## config.mk

```make
export PLATFORM = asap7
export DESIGN_NAME = regfile_mp
export DESIGN_NICKNAME = d
export VERILOG_FILES = /design/src/rtl/regfile_pkg.sv /design/src/rtl/regfile_mp.sv
export SDC_FILE = /design/constraint.sdc
export NUM_CORES = 1
export LEC_CHECK = 0
export ABC_AREA = 1
export BUFFER_PORTS_ARGS = -buffer_cell BUFx4_ASAP7_75t_R
export CAP_MARGIN = 20
export CORE_ASPECT_RATIO = 0.5
export CORE_MARGIN = 2
export CORE_UTILIZATION = 69
export CORNER = BC
export CTS_CLUSTER_SIZE = 10
export DETAILED_ROUTE_END_ITERATION = 10
export GPL_ROUTABILITY_DRIVEN = 0
export PLACE_DENSITY = 0.9
export RECOVER_POWER = 50
export SYNTH_ARGS = -nofsm -noshare
export SYNTH_HDL_FRONTEND = slang
export SYNTH_SLANG_ARGS = --single-unit
```

## constraint.sdc

```tcl
# times in ps, capacitances in fF
create_clock -name clk -period 420 [get_ports clk]
set_input_delay 84 -clock clk [delete_from_list [all_inputs] [get_ports clk]]
set_output_delay 84 -clock clk [all_outputs]
set_load 10 [all_outputs]
```

## src/rtl/regfile_pkg.sv

```systemverilog
// Shared types and helpers for the regfile_mp register file.
package regfile_pkg;

    typedef enum logic {
        CLEAR = 1'b0,
        RUN   = 1'b1
    } state_t;

    // Address width for a given depth; a 2-entry file still needs one bit.
    function automatic int unsigned addr_width(input int unsigned depth);
        return (depth <= 2) ? 1 : $clog2(depth);
    endfunction

endpackage

```

## src/rtl/regfile_mp.sv

```systemverilog
// Register file with 2 combinational reads, 1 synchronous write, r0 = 0, and a sequenced clear.
// Build option: define REGFILE_BYPASS_EN for write-first read ports (default is read-first).
module regfile_mp
    import regfile_pkg::*;
#(
    parameter  int unsigned WIDTH = 8,
    parameter  int unsigned DEPTH = 32,
    localparam int unsigned AW    = addr_width(DEPTH)
) (
    input  logic             clk,
    input  logic             rst,
    input  logic             clr_req,
    input  logic             we3,
    input  logic [AW-1:0]    wa3,
    input  logic [WIDTH-1:0] wd3,
    input  logic [AW-1:0]    ra1,
    input  logic [AW-1:0]    ra2,
    output logic [WIDTH-1:0] rd1,
    output logic [WIDTH-1:0] rd2,
    input  logic [AW-1:0]    dbg_idx,
    output logic [WIDTH-1:0] dbg_data,
    output logic             ready
);

    state_t           r_state;
    state_t           w_next_state;
    logic [AW-1:0]    r_clr_cnt;
    logic [WIDTH-1:0] r_dbg;
    logic [WIDTH-1:0] r_mem [DEPTH];

    logic             w_mem_we;
    logic [AW-1:0]    w_mem_wa;
    logic [WIDTH-1:0] w_mem_wd;
    logic             w_clr_last;
    logic             w_byp1;
    logic             w_byp2;

    assign w_clr_last = (r_clr_cnt == AW'(DEPTH - 1));

    // State register
    always_ff @(posedge clk) begin
        if (rst) begin
            r_state <= CLEAR;
        end else begin
            r_state <= w_next_state;
        end
    end

    // Next-state logic
    always_comb begin
        w_next_state = r_state;
        if (r_state == CLEAR) begin
            if (w_clr_last) begin
                w_next_state = RUN;
            end
        end else if (clr_req) begin
            w_next_state = CLEAR;
        end
    end

    // Output / array-port logic; the array has a single write port so it can map to RAM
    always_comb begin
        ready    = (r_state == RUN);
        w_mem_we = 1'b0;
        w_mem_wa = r_clr_cnt;
        w_mem_wd = '0;
        if (!rst) begin
            if (r_state == CLEAR) begin
                w_mem_we = 1'b1;
            end else if (we3 && (wa3 != '0)) begin
                w_mem_we = 1'b1;
                w_mem_wa = wa3;
                w_mem_wd = wd3;
            end
        end
    end

    always_ff @(posedge clk) begin
        if (w_mem_we) begin
            r_mem[w_mem_wa] <= w_mem_wd;
        end
    end

    always_ff @(posedge clk) begin
        if (rst) begin
            r_clr_cnt <= '0;
            r_dbg     <= '0;
        end else begin
            if (r_state == CLEAR) begin
                r_clr_cnt <= r_clr_cnt + AW'(1);
            end else if (clr_req) begin
                r_clr_cnt <= '0;
            end
            r_dbg <= ((r_state == RUN) && (dbg_idx != '0)) ? r_mem[dbg_idx] : '0;
        end
    end

    assign dbg_data = r_dbg;

`ifdef REGFILE_BYPASS_EN
    assign w_byp1 = (r_state == RUN) && we3 && (wa3 == ra1);
    assign w_byp2 = (r_state == RUN) && we3 && (wa3 == ra2);
`else
    assign w_byp1 = 1'b0;
    assign w_byp2 = 1'b0;
`endif

    always_comb begin
        rd1 = '0;
        rd2 = '0;
        if ((r_state == RUN) && (ra1 != '0)) begin
            rd1 = w_byp1 ? wd3 : r_mem[ra1];
        end
        if ((r_state == RUN) && (ra2 != '0)) begin
            rd2 = w_byp2 ? wd3 : r_mem[ra2];
        end
    end

endmodule

```

==> flow_summary_export.csv, run 1 <==
group,metric,value,unit
power,power.density_cell_area,7430,nW/um^2
clocking,post_cts.repair.setup_buffers,0,
drt,finalWirelength,9.56,mm
timing,grt_setup_unrepaired,"false",
final_layout,final.fill_count,2238,
critical_path,critical_path_class,"input port to output port",
synth,synth_largest_area_cell,"DFFHQNx1_ASAP7_75t_R",
status,violated_checks,"max-capacitance violations, max-slew violations",
critical_path,max_fo_critical_path,41,
floorplan,die_w,35.3,um
critical_path,cp_data_required_time,336,ps
drt,routed_wire_length_per_instance,3.21,um
global_route,first_global_vias,24500,
drt,sum_of_m4_wire_segment_lengths_after_detailed_routing,2.07,mm
clocking,worst_setup_hold_path_clk_slew,10,ps
drt,drt-pass1-iter-count,4,
timing,fin_crit,417,ps
final_layout,antenna_cells,0,
synth,synth_async_sr_flop_share,0,%
timing,fin_worst_skew,9.13,ps
synth,avgSynthCellArea,0.116,sq um
drt,m2Wirelength,2.55,mm
timing,setup_total_negative_slack,0,ps
synth,synth.ff_latch_count,270,
placed_design,port-buffer-count,56,
clocking,cts_buffer_depth,3,
synth,proportion_of_netlist_area_held_by_the_largest_area_contributor,23.3,%
critical_path,critPathCaptureType,"output port",
floorplan,fp.coreArea,480,sq um
clocking,cts_buffers,30,
flow_run,max_cap_viol_count,1,
floorplan,ios,57,
drt,vias_per_cell,9.17,
drt,drt-initial-drc-count,571,
timing,achievable-frequency,2400,MHz
global_route,grt.overflow.total,0,
synth,synth_commonest_cells,"OAI21x1_ASAP7_75t_R, AO21x1_ASAP7_75t_R, NAND2x1_ASAP7_75t_R, INVx1_ASAP7_75t_R, DFFHQNx1_ASAP7_75t_R",
clocking,cts_tree,"done",
synth,synthMostInstantiatedCell,"OAI21x1_ASAP7_75t_R",
timing,layout_worst_path_cycle_share,99.2,%
synth,post_synth_net_total,2937,
clocking,postCtsHoldBufs,0,
synth,netlist_instances,2905,
critical_path,worst-endpoint-arrival,333,ps
drt,detailroute.wirelength.m3,4.57,mm
final_layout,area_growth,3.21,%
critical_path,timing.critical_path.from_type,"input port",
drt,drc_errors,0,
synth,seq_area_frac_synth,23.3,%
status,result_of_the_run,"finished, violations left",
floorplan,rows,57,
power,leakagePower,217,nW
timing,slew_headroom,-38.3,%
floorplan,start_util,70.4,%
final_layout,layout-drive-gt1-share,16.4,%
worst_hold_path,hold_class,"input port to flop",
synth,synthDistinctLibCells,27,
clocking,cts_sink_cnt,270,
clocking,clockRootBuffer,"BUFx8_ASAP7_75t_R",
global_route,global_route.usage.total,16.1,%
clocking,insertion_delay,78,ps
drt,final_antenna_net_count,0,
final_layout,finish.net_count,2870,
synth,top_reg_cell_synth,"DFFHQNx1_ASAP7_75t_R",
timing,final_hold_viol_count,0,
timing,tightestPinTransition,442,ps
floorplan,die_area,694,sq um
final_layout,postLayoutCoreUtil,72.6,%
clocking,cts-resized-gates,0,
power,vdd.ir_drop.worst,0.00465,V
global_route,first_pass_grt_wire_length,14.2,mm
timing,report.final.slew_viol_count,100,
timing,final_setup_vio_count,0,
synth,syn-cell-area,338,sq um
drt,vias,27300,
synth,synthTopCellsByArea,"DFFHQNx1_ASAP7_75t_R, OAI21x1_ASAP7_75t_R, NAND3x1_ASAP7_75t_R",
global_route,grt_max_degree,100,
synth,synthesis.yosys.warnings,1,
placed_design,place.detailed.hpwl,6.48,mm
clocking,htree_num_levels,1,
floorplan,floorplan.die.height,19.7,um
==> metal layers <==
layer  part of all wire, %  vias to the layer above  GRT usage, %
M3                      48                     3088          33.0
M4                      22                      338          7.11
M1                       -                     9567             -
M5                     3.3                       22          3.06
M6                    0.48                        0         0.383
M2                      27                    14300          35.1
M7                       0                        -             0
==> path summary, 6_finish.rpt <==
kind	startpoint	endpoint	slack (ps)	cells past startpoint
worst max-delay path	ra1[0]	rd1[3]	3	11
worst max register to register	ready	r_mem[14][1]	19	9
worst min register to register	r_mem[0][7]	r_mem[0][7]	40	1
worst min-delay path	rst	r_clr_cnt[4]	19	2
==> power by group <==
group          internal, mW  switching [mW]
logic                 0.190           0.340
registers             0.992          0.0125
clock network         0.646           0.411
total                  1.83           0.763
==> layout by cell type, fill, tap and decap left out, drive strengths merged <==
| cell type | n |
|---|---|
| AND2 | 56 |
| AND3 | 20 |
| AO21 | 400 |
| AO22 | 2 |
| AOI21 | 150 |
| AOI211 | 22 |
| AOI221 | 12 |
| BUF | 211 |
| DFFHQN | 270 |
| INV | 297 |
| NAND2 | 343 |
| NAND3 | 260 |
| NOR2 | 170 |
| NOR3 | 4 |
| OA21 | 169 |
| OA211 | 10 |
| OAI21 | 420 |
| OAI22 | 20 |
| OR4 | 1 |
==> worst max-delay path, cell delays in order <==
cell and delay, ps:
BUFx4_ASAP7_75t_R 26, INVx2_ASAP7_75t_R 15, BUFx6f_ASAP7_75t_R 22, AO21x1_ASAP7_75t_R 30
AO21x1_ASAP7_75t_R 17, NAND2x1_ASAP7_75t_R 13, NOR2x1_ASAP7_75t_R 10, OAI21x1_ASAP7_75t_R 14
NOR2x1_ASAP7_75t_R 15, NOR2x1_ASAP7_75t_R 11, BUFx4_ASAP7_75t_R 26
==> metrics by stage <==
stage	area, sq um	worst slack, ps	hold WS, ps	power (mW)	std cells
after detailed placement	341	37.0	39.8	1.55	2949
after floorplan	338	74.4	37.8	1.47	2905
after global routing	349	9.02	17.5	2.63	2980
after global placement	341	38.8	38.9	1.54	2949
after CTS	351	36.1	19.1	2.57	2980
final	349	3.25	19.3	2.59	2980
==> area by class of cell <==
type	count	area, sq um	area share, %
clock buffers	31	9.51	2.72
inverters	297	13.1	3.76
flip-flops and latches	270	78.7	22.6
multi-input cells	2059	224	64.3
well taps	143	4.17	1.19
repair buffers	180	19.1	5.46
==> logic make-up (layout without fill, tap and decap cells) <==
family / Yosys count / after routing / share of synthesized area [%]
AOI/OAI and AO/OA: 1205 / 1205 / 38.3
and+or+nand+nor: 854 / 854 / 28.2
buffers and inverters: 576 / 508 / 10.3
DFF: 270 / 270 / 23.3
==> flip-flops by register name, indices dropped and copies added, names as in the netlist <==
register,flops
r_mem,256
dbg_data,8
r_clr_cnt,5
ready,1
No activity file was read; power rests on OpenSTA's default activity.
==> run 2, diff against run 1 <==
RECOVER_POWER = 25   (was 50)
==> run 2 against run 1 <==
- the flow still finishes with violations (max-capacitance violations, max-slew violations)
- combinational power hardly changed
- worst setup slack worse by 0.99 ps
- sequential cell count stayed put
- die area stayed put
- power hardly changed
- wire length is 0.13% higher
- critical path type unchanged
==> flow_summary_export.csv, run 2 (synthesized netlist as in run 1, its figures left out) <==
group,metric,value,unit
timing,grt_setup_unrepaired,"false",
critical_path,cp_data_required_time,336,ps
clocking,cts_buffers,30,
critical_path,worst-endpoint-arrival,334,ps
final_layout,layout-drive-gt1-share,16.5,%
timing,tightestPinTransition,454,ps
timing,report.final.slew_viol_count,100,
final_layout,most-common-layout-cells,"OAI21x1_ASAP7_75t_R, AO21x1_ASAP7_75t_R, NAND2x1_ASAP7_75t_R",
final_layout,area_growth,3.31,%
critical_path,path_common_cell,"NOR2x1_ASAP7_75t_R",
timing,fin_ws,2.26,ps
floorplan,die_area,694,sq um
global_route,grt.overflow.total,0,
power,vdd.ir_drop.worst,0.00480,V
timing,fin_crit,418,ps
power,leakagePower,218,nW
critical_path,reg2regPathDepth,9,
clocking,cts_sink_cnt,270,
floorplan,fp.coreArea,480,sq um
drt,finalWirelength,9.57,mm
clocking,cts-resized-gates,0,
timing,final_hold_viol_count,0,
critical_path,max_fo_critical_path,41,
placed_design,pre_cts_slack,37.0,ps
worst_hold_path,min_path_cells,2,
final_layout,max_flop_register,"r_mem",
timing,fin_worst_hold_slack,18.9,ps
global_route,grt_max_degree,100,
floorplan,start_util,70.4,%
timing,fin_worst_skew,9.94,ps
clocking,clockRootBuffer,"BUFx8_ASAP7_75t_R",
critical_path,cp.buffers_inverters,4,
final_layout,final.fill_count,2235,
critical_path,critical_path_class,"input port to output port",
drt,final_antenna_net_count,0,
clocking,insertion_delay,79,ps
drt,vias_per_cell,9.19,
critical_path,critical_path_depth,11,
critical_path,critical-path-max-stage-delay,30,ps
final_layout,finish.net_count,2870,
floorplan,floorplan.die.height,19.7,um
flow_run,max_cap_viol_count,1,
final_layout,layout.cells.most_common,"OAI21x1_ASAP7_75t_R",
critical_path,critPathCaptureType,"output port",
placed_design,place.detailed.hpwl,6.48,mm
floorplan,ios,57,
power,power.density_cell_area,7430,nW/um^2
drt,drt-pass1-iter-count,4,
clocking,htree_num_levels,1,
drt,vias,27400,
final_layout,largest_register_ff_count,256,
global_route,first_pass_grt_wire_length,14.2,mm
drt,drc_errors,0,
timing,layout_worst_path_cycle_share,99.5,%
critical_path,timing.critical_path.slowest_stage_cell,"AO21x1_ASAP7_75t_R",
global_route,global_route.usage.total,16.1,%
critical_path,worst_path_dominant_cell_family,"buffers and inverters",
status,result_of_the_run,"finished, violations left",
final_layout,antenna_cells,0,
worst_hold_path,hold_class,"input port to flop",
timing,slew_headroom,-41.9,%
floorplan,rows,57,
drt,routed_wire_length_per_instance,3.21,um
status,violated_checks,"max-capacitance violations, max-slew violations",
global_route,first_global_vias,24500,
clocking,postCtsHoldBufs,0,
clocking,cts_buffer_depth,3,
timing,achievable-frequency,2390,MHz
timing,setup_total_negative_slack,0,ps
clocking,worst_setup_hold_path_clk_slew,10,ps
final_layout,postLayoutCoreUtil,72.7,%
timing,final_setup_vio_count,0,
clocking,post_cts.repair.setup_buffers,0,
placed_design,port-buffer-count,56,
clocking,cts_tree,"done",
critical_path,crit_path_cell_trace,"BUFx4 -> INVx2 -> BUFx6f -> AO21x1 -> AO21x1 -> NAND2x1 -> NOR2x1 -> OAI21x1 -> NOR2x1 -> NOR2x1 -> BUFx4",
drt,drt-initial-drc-count,526,
floorplan,die_w,35.3,um
power,total_power,2.59,mW
critical_path,timing.critical_path.from_type,"input port",
[run 2: worst paths after layout]
path,start,to,slack [ps]
setup / recovery,ra1[0],rd1[3],2
hold / removal,rst,r_clr_cnt[4],19
setup reg to reg,ready,r_mem[6][3],11
hold reg to reg,r_mem[0][2],r_mem[0][2],41
[run 2: per-stage QoR]
stage / instances / instance area [sq um]
after CTS: 2980 / 351
after floorplan: 2905 / 338
after detailed placement: 2949 / 341
after global placement: 2949 / 341
after global routing: 2980 / 349
final: 2980 / 349
[run 2: area by class of cell]
class / count / area (sq um) / area share, %
sequential: 270 / 78.7 / 22.5
tap: 143 / 4.17 / 1.19
timing repair buffer: 180 / 19.3 / 5.51
multi-input combinational: 2059 / 225 / 64.3
clock buffer: 31 / 9.51 / 2.72
inverter: 297 / 13.1 / 3.75
[run 2: power breakdown]
group	switching, mW	internal [mW]	total (mW)
Clock	0.411	0.647	1.06
Sequential	0.0125	0.992	1.00
Combinational	0.341	0.190	0.531
Total	0.765	1.83	2.59
[run 2: routing by layer]
| layer | up-vias | GRT usage (%) | routed length, um |
|---|---|---|---|
| M1 | 9567 | - | - |
| M2 | 14300 | 35.1 | 2560 |
| M3 | 3116 | 33.0 | 4580 |
| M4 | 339 | 7.11 | 2070 |
| M5 | 22 | 3.06 | 310 |
| M6 | 0 | 0.383 | 48 |
| M7 | - | 0 | 0 |
==> run 3, diff against run 2 <==
CORE_UTILIZATION = 64   (was 69)
CTS_CLUSTER_SIZE = 14   (was 10)
PLACE_DENSITY = 0.84   (was 0.9)
clock period = 440 ps   (was 420 ps; I/O delays follow)
==> run 3 against run 2 <==
- the run now ends clean
- sequential share of layout area increased by 0.21 points
- critical path type is now flop to flop
- non-clock buffer count shrank 11
- first-iteration DRC count rose by 11%
- clock skew shrank 1.7 ps
- wire length is 0.93% lower
- count of clock-buffer cells in the layout shrank 8
- largest cell class unchanged
- worst setup slack better by 24 ps
==> flow_summary_export.csv, run 3 (synthesized netlist as in run 1, its figures left out) <==
group,metric,value,unit
power,leakagePower,215,nW
power,power_frac_seq,41.9,%
final_layout,max_flop_register,"r_mem",
global_route,first_pass_grt_wire_length,13.9,mm
placed_design,place.detailed.hpwl,6.40,mm
critical_path,worst_reg2reg_setup_slack,26,ps
clocking,postCtsHoldBufs,0,
drt,drt-initial-drc-count,584,
drt,finalWirelength,9.48,mm
power,power_switching,0.708,mW
critical_path,critical_path_depth,10,
timing,tightestPinTransition,250,ps
floorplan,fp.coreArea,516,sq um
clocking,insertion_delay,73,ps
status,result_of_the_run,"finished clean",
floorplan,ios,57,
drt,vias_per_cell,9.19,
floorplan,floorplan.die.height,20.3,um
power,vdd.ir_drop.worst,0.00435,V
power,combinationalPowerShare,22.1,%
global_route,grt.overflow.total,0,
critical_path,rr_startpoint,"ready",
timing,final_hold_viol_count,0,
power,switching_share,31.0,%
drt,vias,27300,
placed_design,port-buffer-count,56,
drt,drt-pass1-iter-count,7,
critical_path,max_fo_critical_path,21,
floorplan,rows,59,
worst_hold_path,hold_class,"input port to flop",
power,power.share.clock,36.0,%
critical_path,cp.buffers_inverters,2,
critical_path,path_common_cell,"NAND2x1_ASAP7_75t_R",
global_route,first_global_vias,23700,
final_layout,layout-drive-gt1-share,15.9,%
power,p_int,1.57,mW
critical_path,critical_path_class,"flop to flop",
timing,grt_setup_unrepaired,"false",
clocking,cts_tree,"done",
power,power.density_cell_area,6590,nW/um^2
critical_path,cp_data_required_time,499,ps
timing,slew_headroom,21.8,%
final_layout,most-common-layout-cells,"OAI21x1_ASAP7_75t_R, AO21x1_ASAP7_75t_R, NAND2x1_ASAP7_75t_R",
critical_path,worst_path_dominant_cell_family,"simple AND/OR/NAND/NOR gates",
clocking,worst_setup_hold_path_clk_slew,14,ps
worst_hold_path,min_path_cells,2,
floorplan,die_area,739,sq um
timing,setup_total_negative_slack,0,ps
timing,achievable-frequency,2420,MHz
drt,final_antenna_net_count,0,
flow_run,max_cap_viol_count,0,
critical_path,timing.critical_path.from_type,"flop",
critical_path,reg2reg_to,"r_mem[18][2]",
final_layout,layout.cells.most_common,"OAI21x1_ASAP7_75t_R",
timing,report.final.slew_viol_count,0,
clocking,post_cts.repair.setup_buffers,0,
global_route,global_route.usage.total,14.8,%
timing,fin_worst_skew,8.20,ps
clocking,cts_sink_cnt,270,
clocking,cts_buffers,23,
clocking,cts-resized-gates,0,
clocking,clockRootBuffer,"BUFx8_ASAP7_75t_R",
critical_path,timing.critical_path.slowest_stage_cell,"NAND2x1_ASAP7_75t_R",
timing,final_setup_vio_count,0,
final_layout,antenna_cells,0,
critical_path,crit_path_cell_trace,"NOR2x1 -> NAND2x1 -> AOI21x1 -> NOR2x1 -> INVx1 -> AOI21x1 -> NAND2x1 -> BUFx3 -> OAI21x1 -> NAND2x1",
final_layout,postLayoutCoreUtil,67.0,%
clocking,cts_buffer_depth,3,
drt,routed_wire_length_per_instance,3.20,um
final_layout,largest_register_ff_count,256,
critical_path,critical-path-max-stage-delay,103,ps
critical_path,cp_launch_point,"ready",
critical_path,reg2regPathDepth,10,
critical_path,critical_path.endpoint,"r_mem[18][2]",
global_route,grt_max_degree,61,
clocking,htree_num_levels,1,
final_layout,area_growth,2.35,%
floorplan,die_w,36.5,um
drt,drc_errors,0,
critical_path,worst-endpoint-arrival,473,ps
critical_path,critPathCaptureType,"flop",
timing,fin_crit,414,ps
floorplan,start_util,65.5,%
timing,layout_worst_path_cycle_share,94.1,%
final_layout,finish.net_count,2852,
[run 3: cell count changes in the layout (fill, tap and decap cells not counted), sizes merged]
cell and change:
INV +1, BUF -19
[run 3: metal layers]
metal / wire (um) / track usage [%] / vias to the layer above
M1: - / - / 9531
M2: 2790 / 34.0 / 14400
M3: 4470 / 30.1 / 2986
M4: 1950 / 5.25 / 319
M5: 262 / 2.34 / 10
M6: 12 / 0 / 2
M7: 1 / 0 / -
[run 3: power by group through the flow]
| stage | registers [mW] | logic [mW] | clock network, mW |
|---|---|---|---|
| CTS | 0.957 | 0.493 | 0.812 |
| floorplan | 0.982 | 0.419 | 0 |
| global route | 0.956 | 0.512 | 0.840 |
| finish | 0.956 | 0.504 | 0.822 |
| detailed placement | 0.984 | 0.493 | 0 |
| global placement | 0.984 | 0.488 | 0 |
[run 3: cell type report]
type | count | area, sq um
Tap cell | 148 | 4.32
Inverter | 297 | 13.1
Multi-Input combinational cell | 2059 | 225
Sequential cell | 270 | 78.7
Clock buffer | 23 | 6.94
Fill cell | 2736 | 170
Timing Repair Buffer | 169 | 18.3
Clock inverter | 1 | 0.146
[run 3: worst min-delay path by stage]
stage,from,slack [ps],endpoint
after CTS,rst,27,r_clr_cnt[4]
after detailed placement,r_mem[0][6],40,r_mem[0][6]
final,rst,29,r_clr_cnt[4]
after global placement,r_mem[0][7],39,r_mem[0][7]
after global routing,rst,27,r_clr_cnt[4]
after floorplan,r_mem[0][2],38,r_mem[0][2]
[run 3: stage by stage]
stage	hold WS (ps)	power (mW)	std cells	instance area (sq um)	worst slack, ps
2_1_floorplan	37.8	1.40	2905	338	86.4
3_3_place_gp	39.2	1.47	2943	340	44.6
3_5_place_dp	40.0	1.48	2943	340	47.8
4_1_cts	27.3	2.26	2967	347	47.3
5_1_grt	26.9	2.31	2967	346	19.0
6_report	28.9	2.28	2967	346	26.1
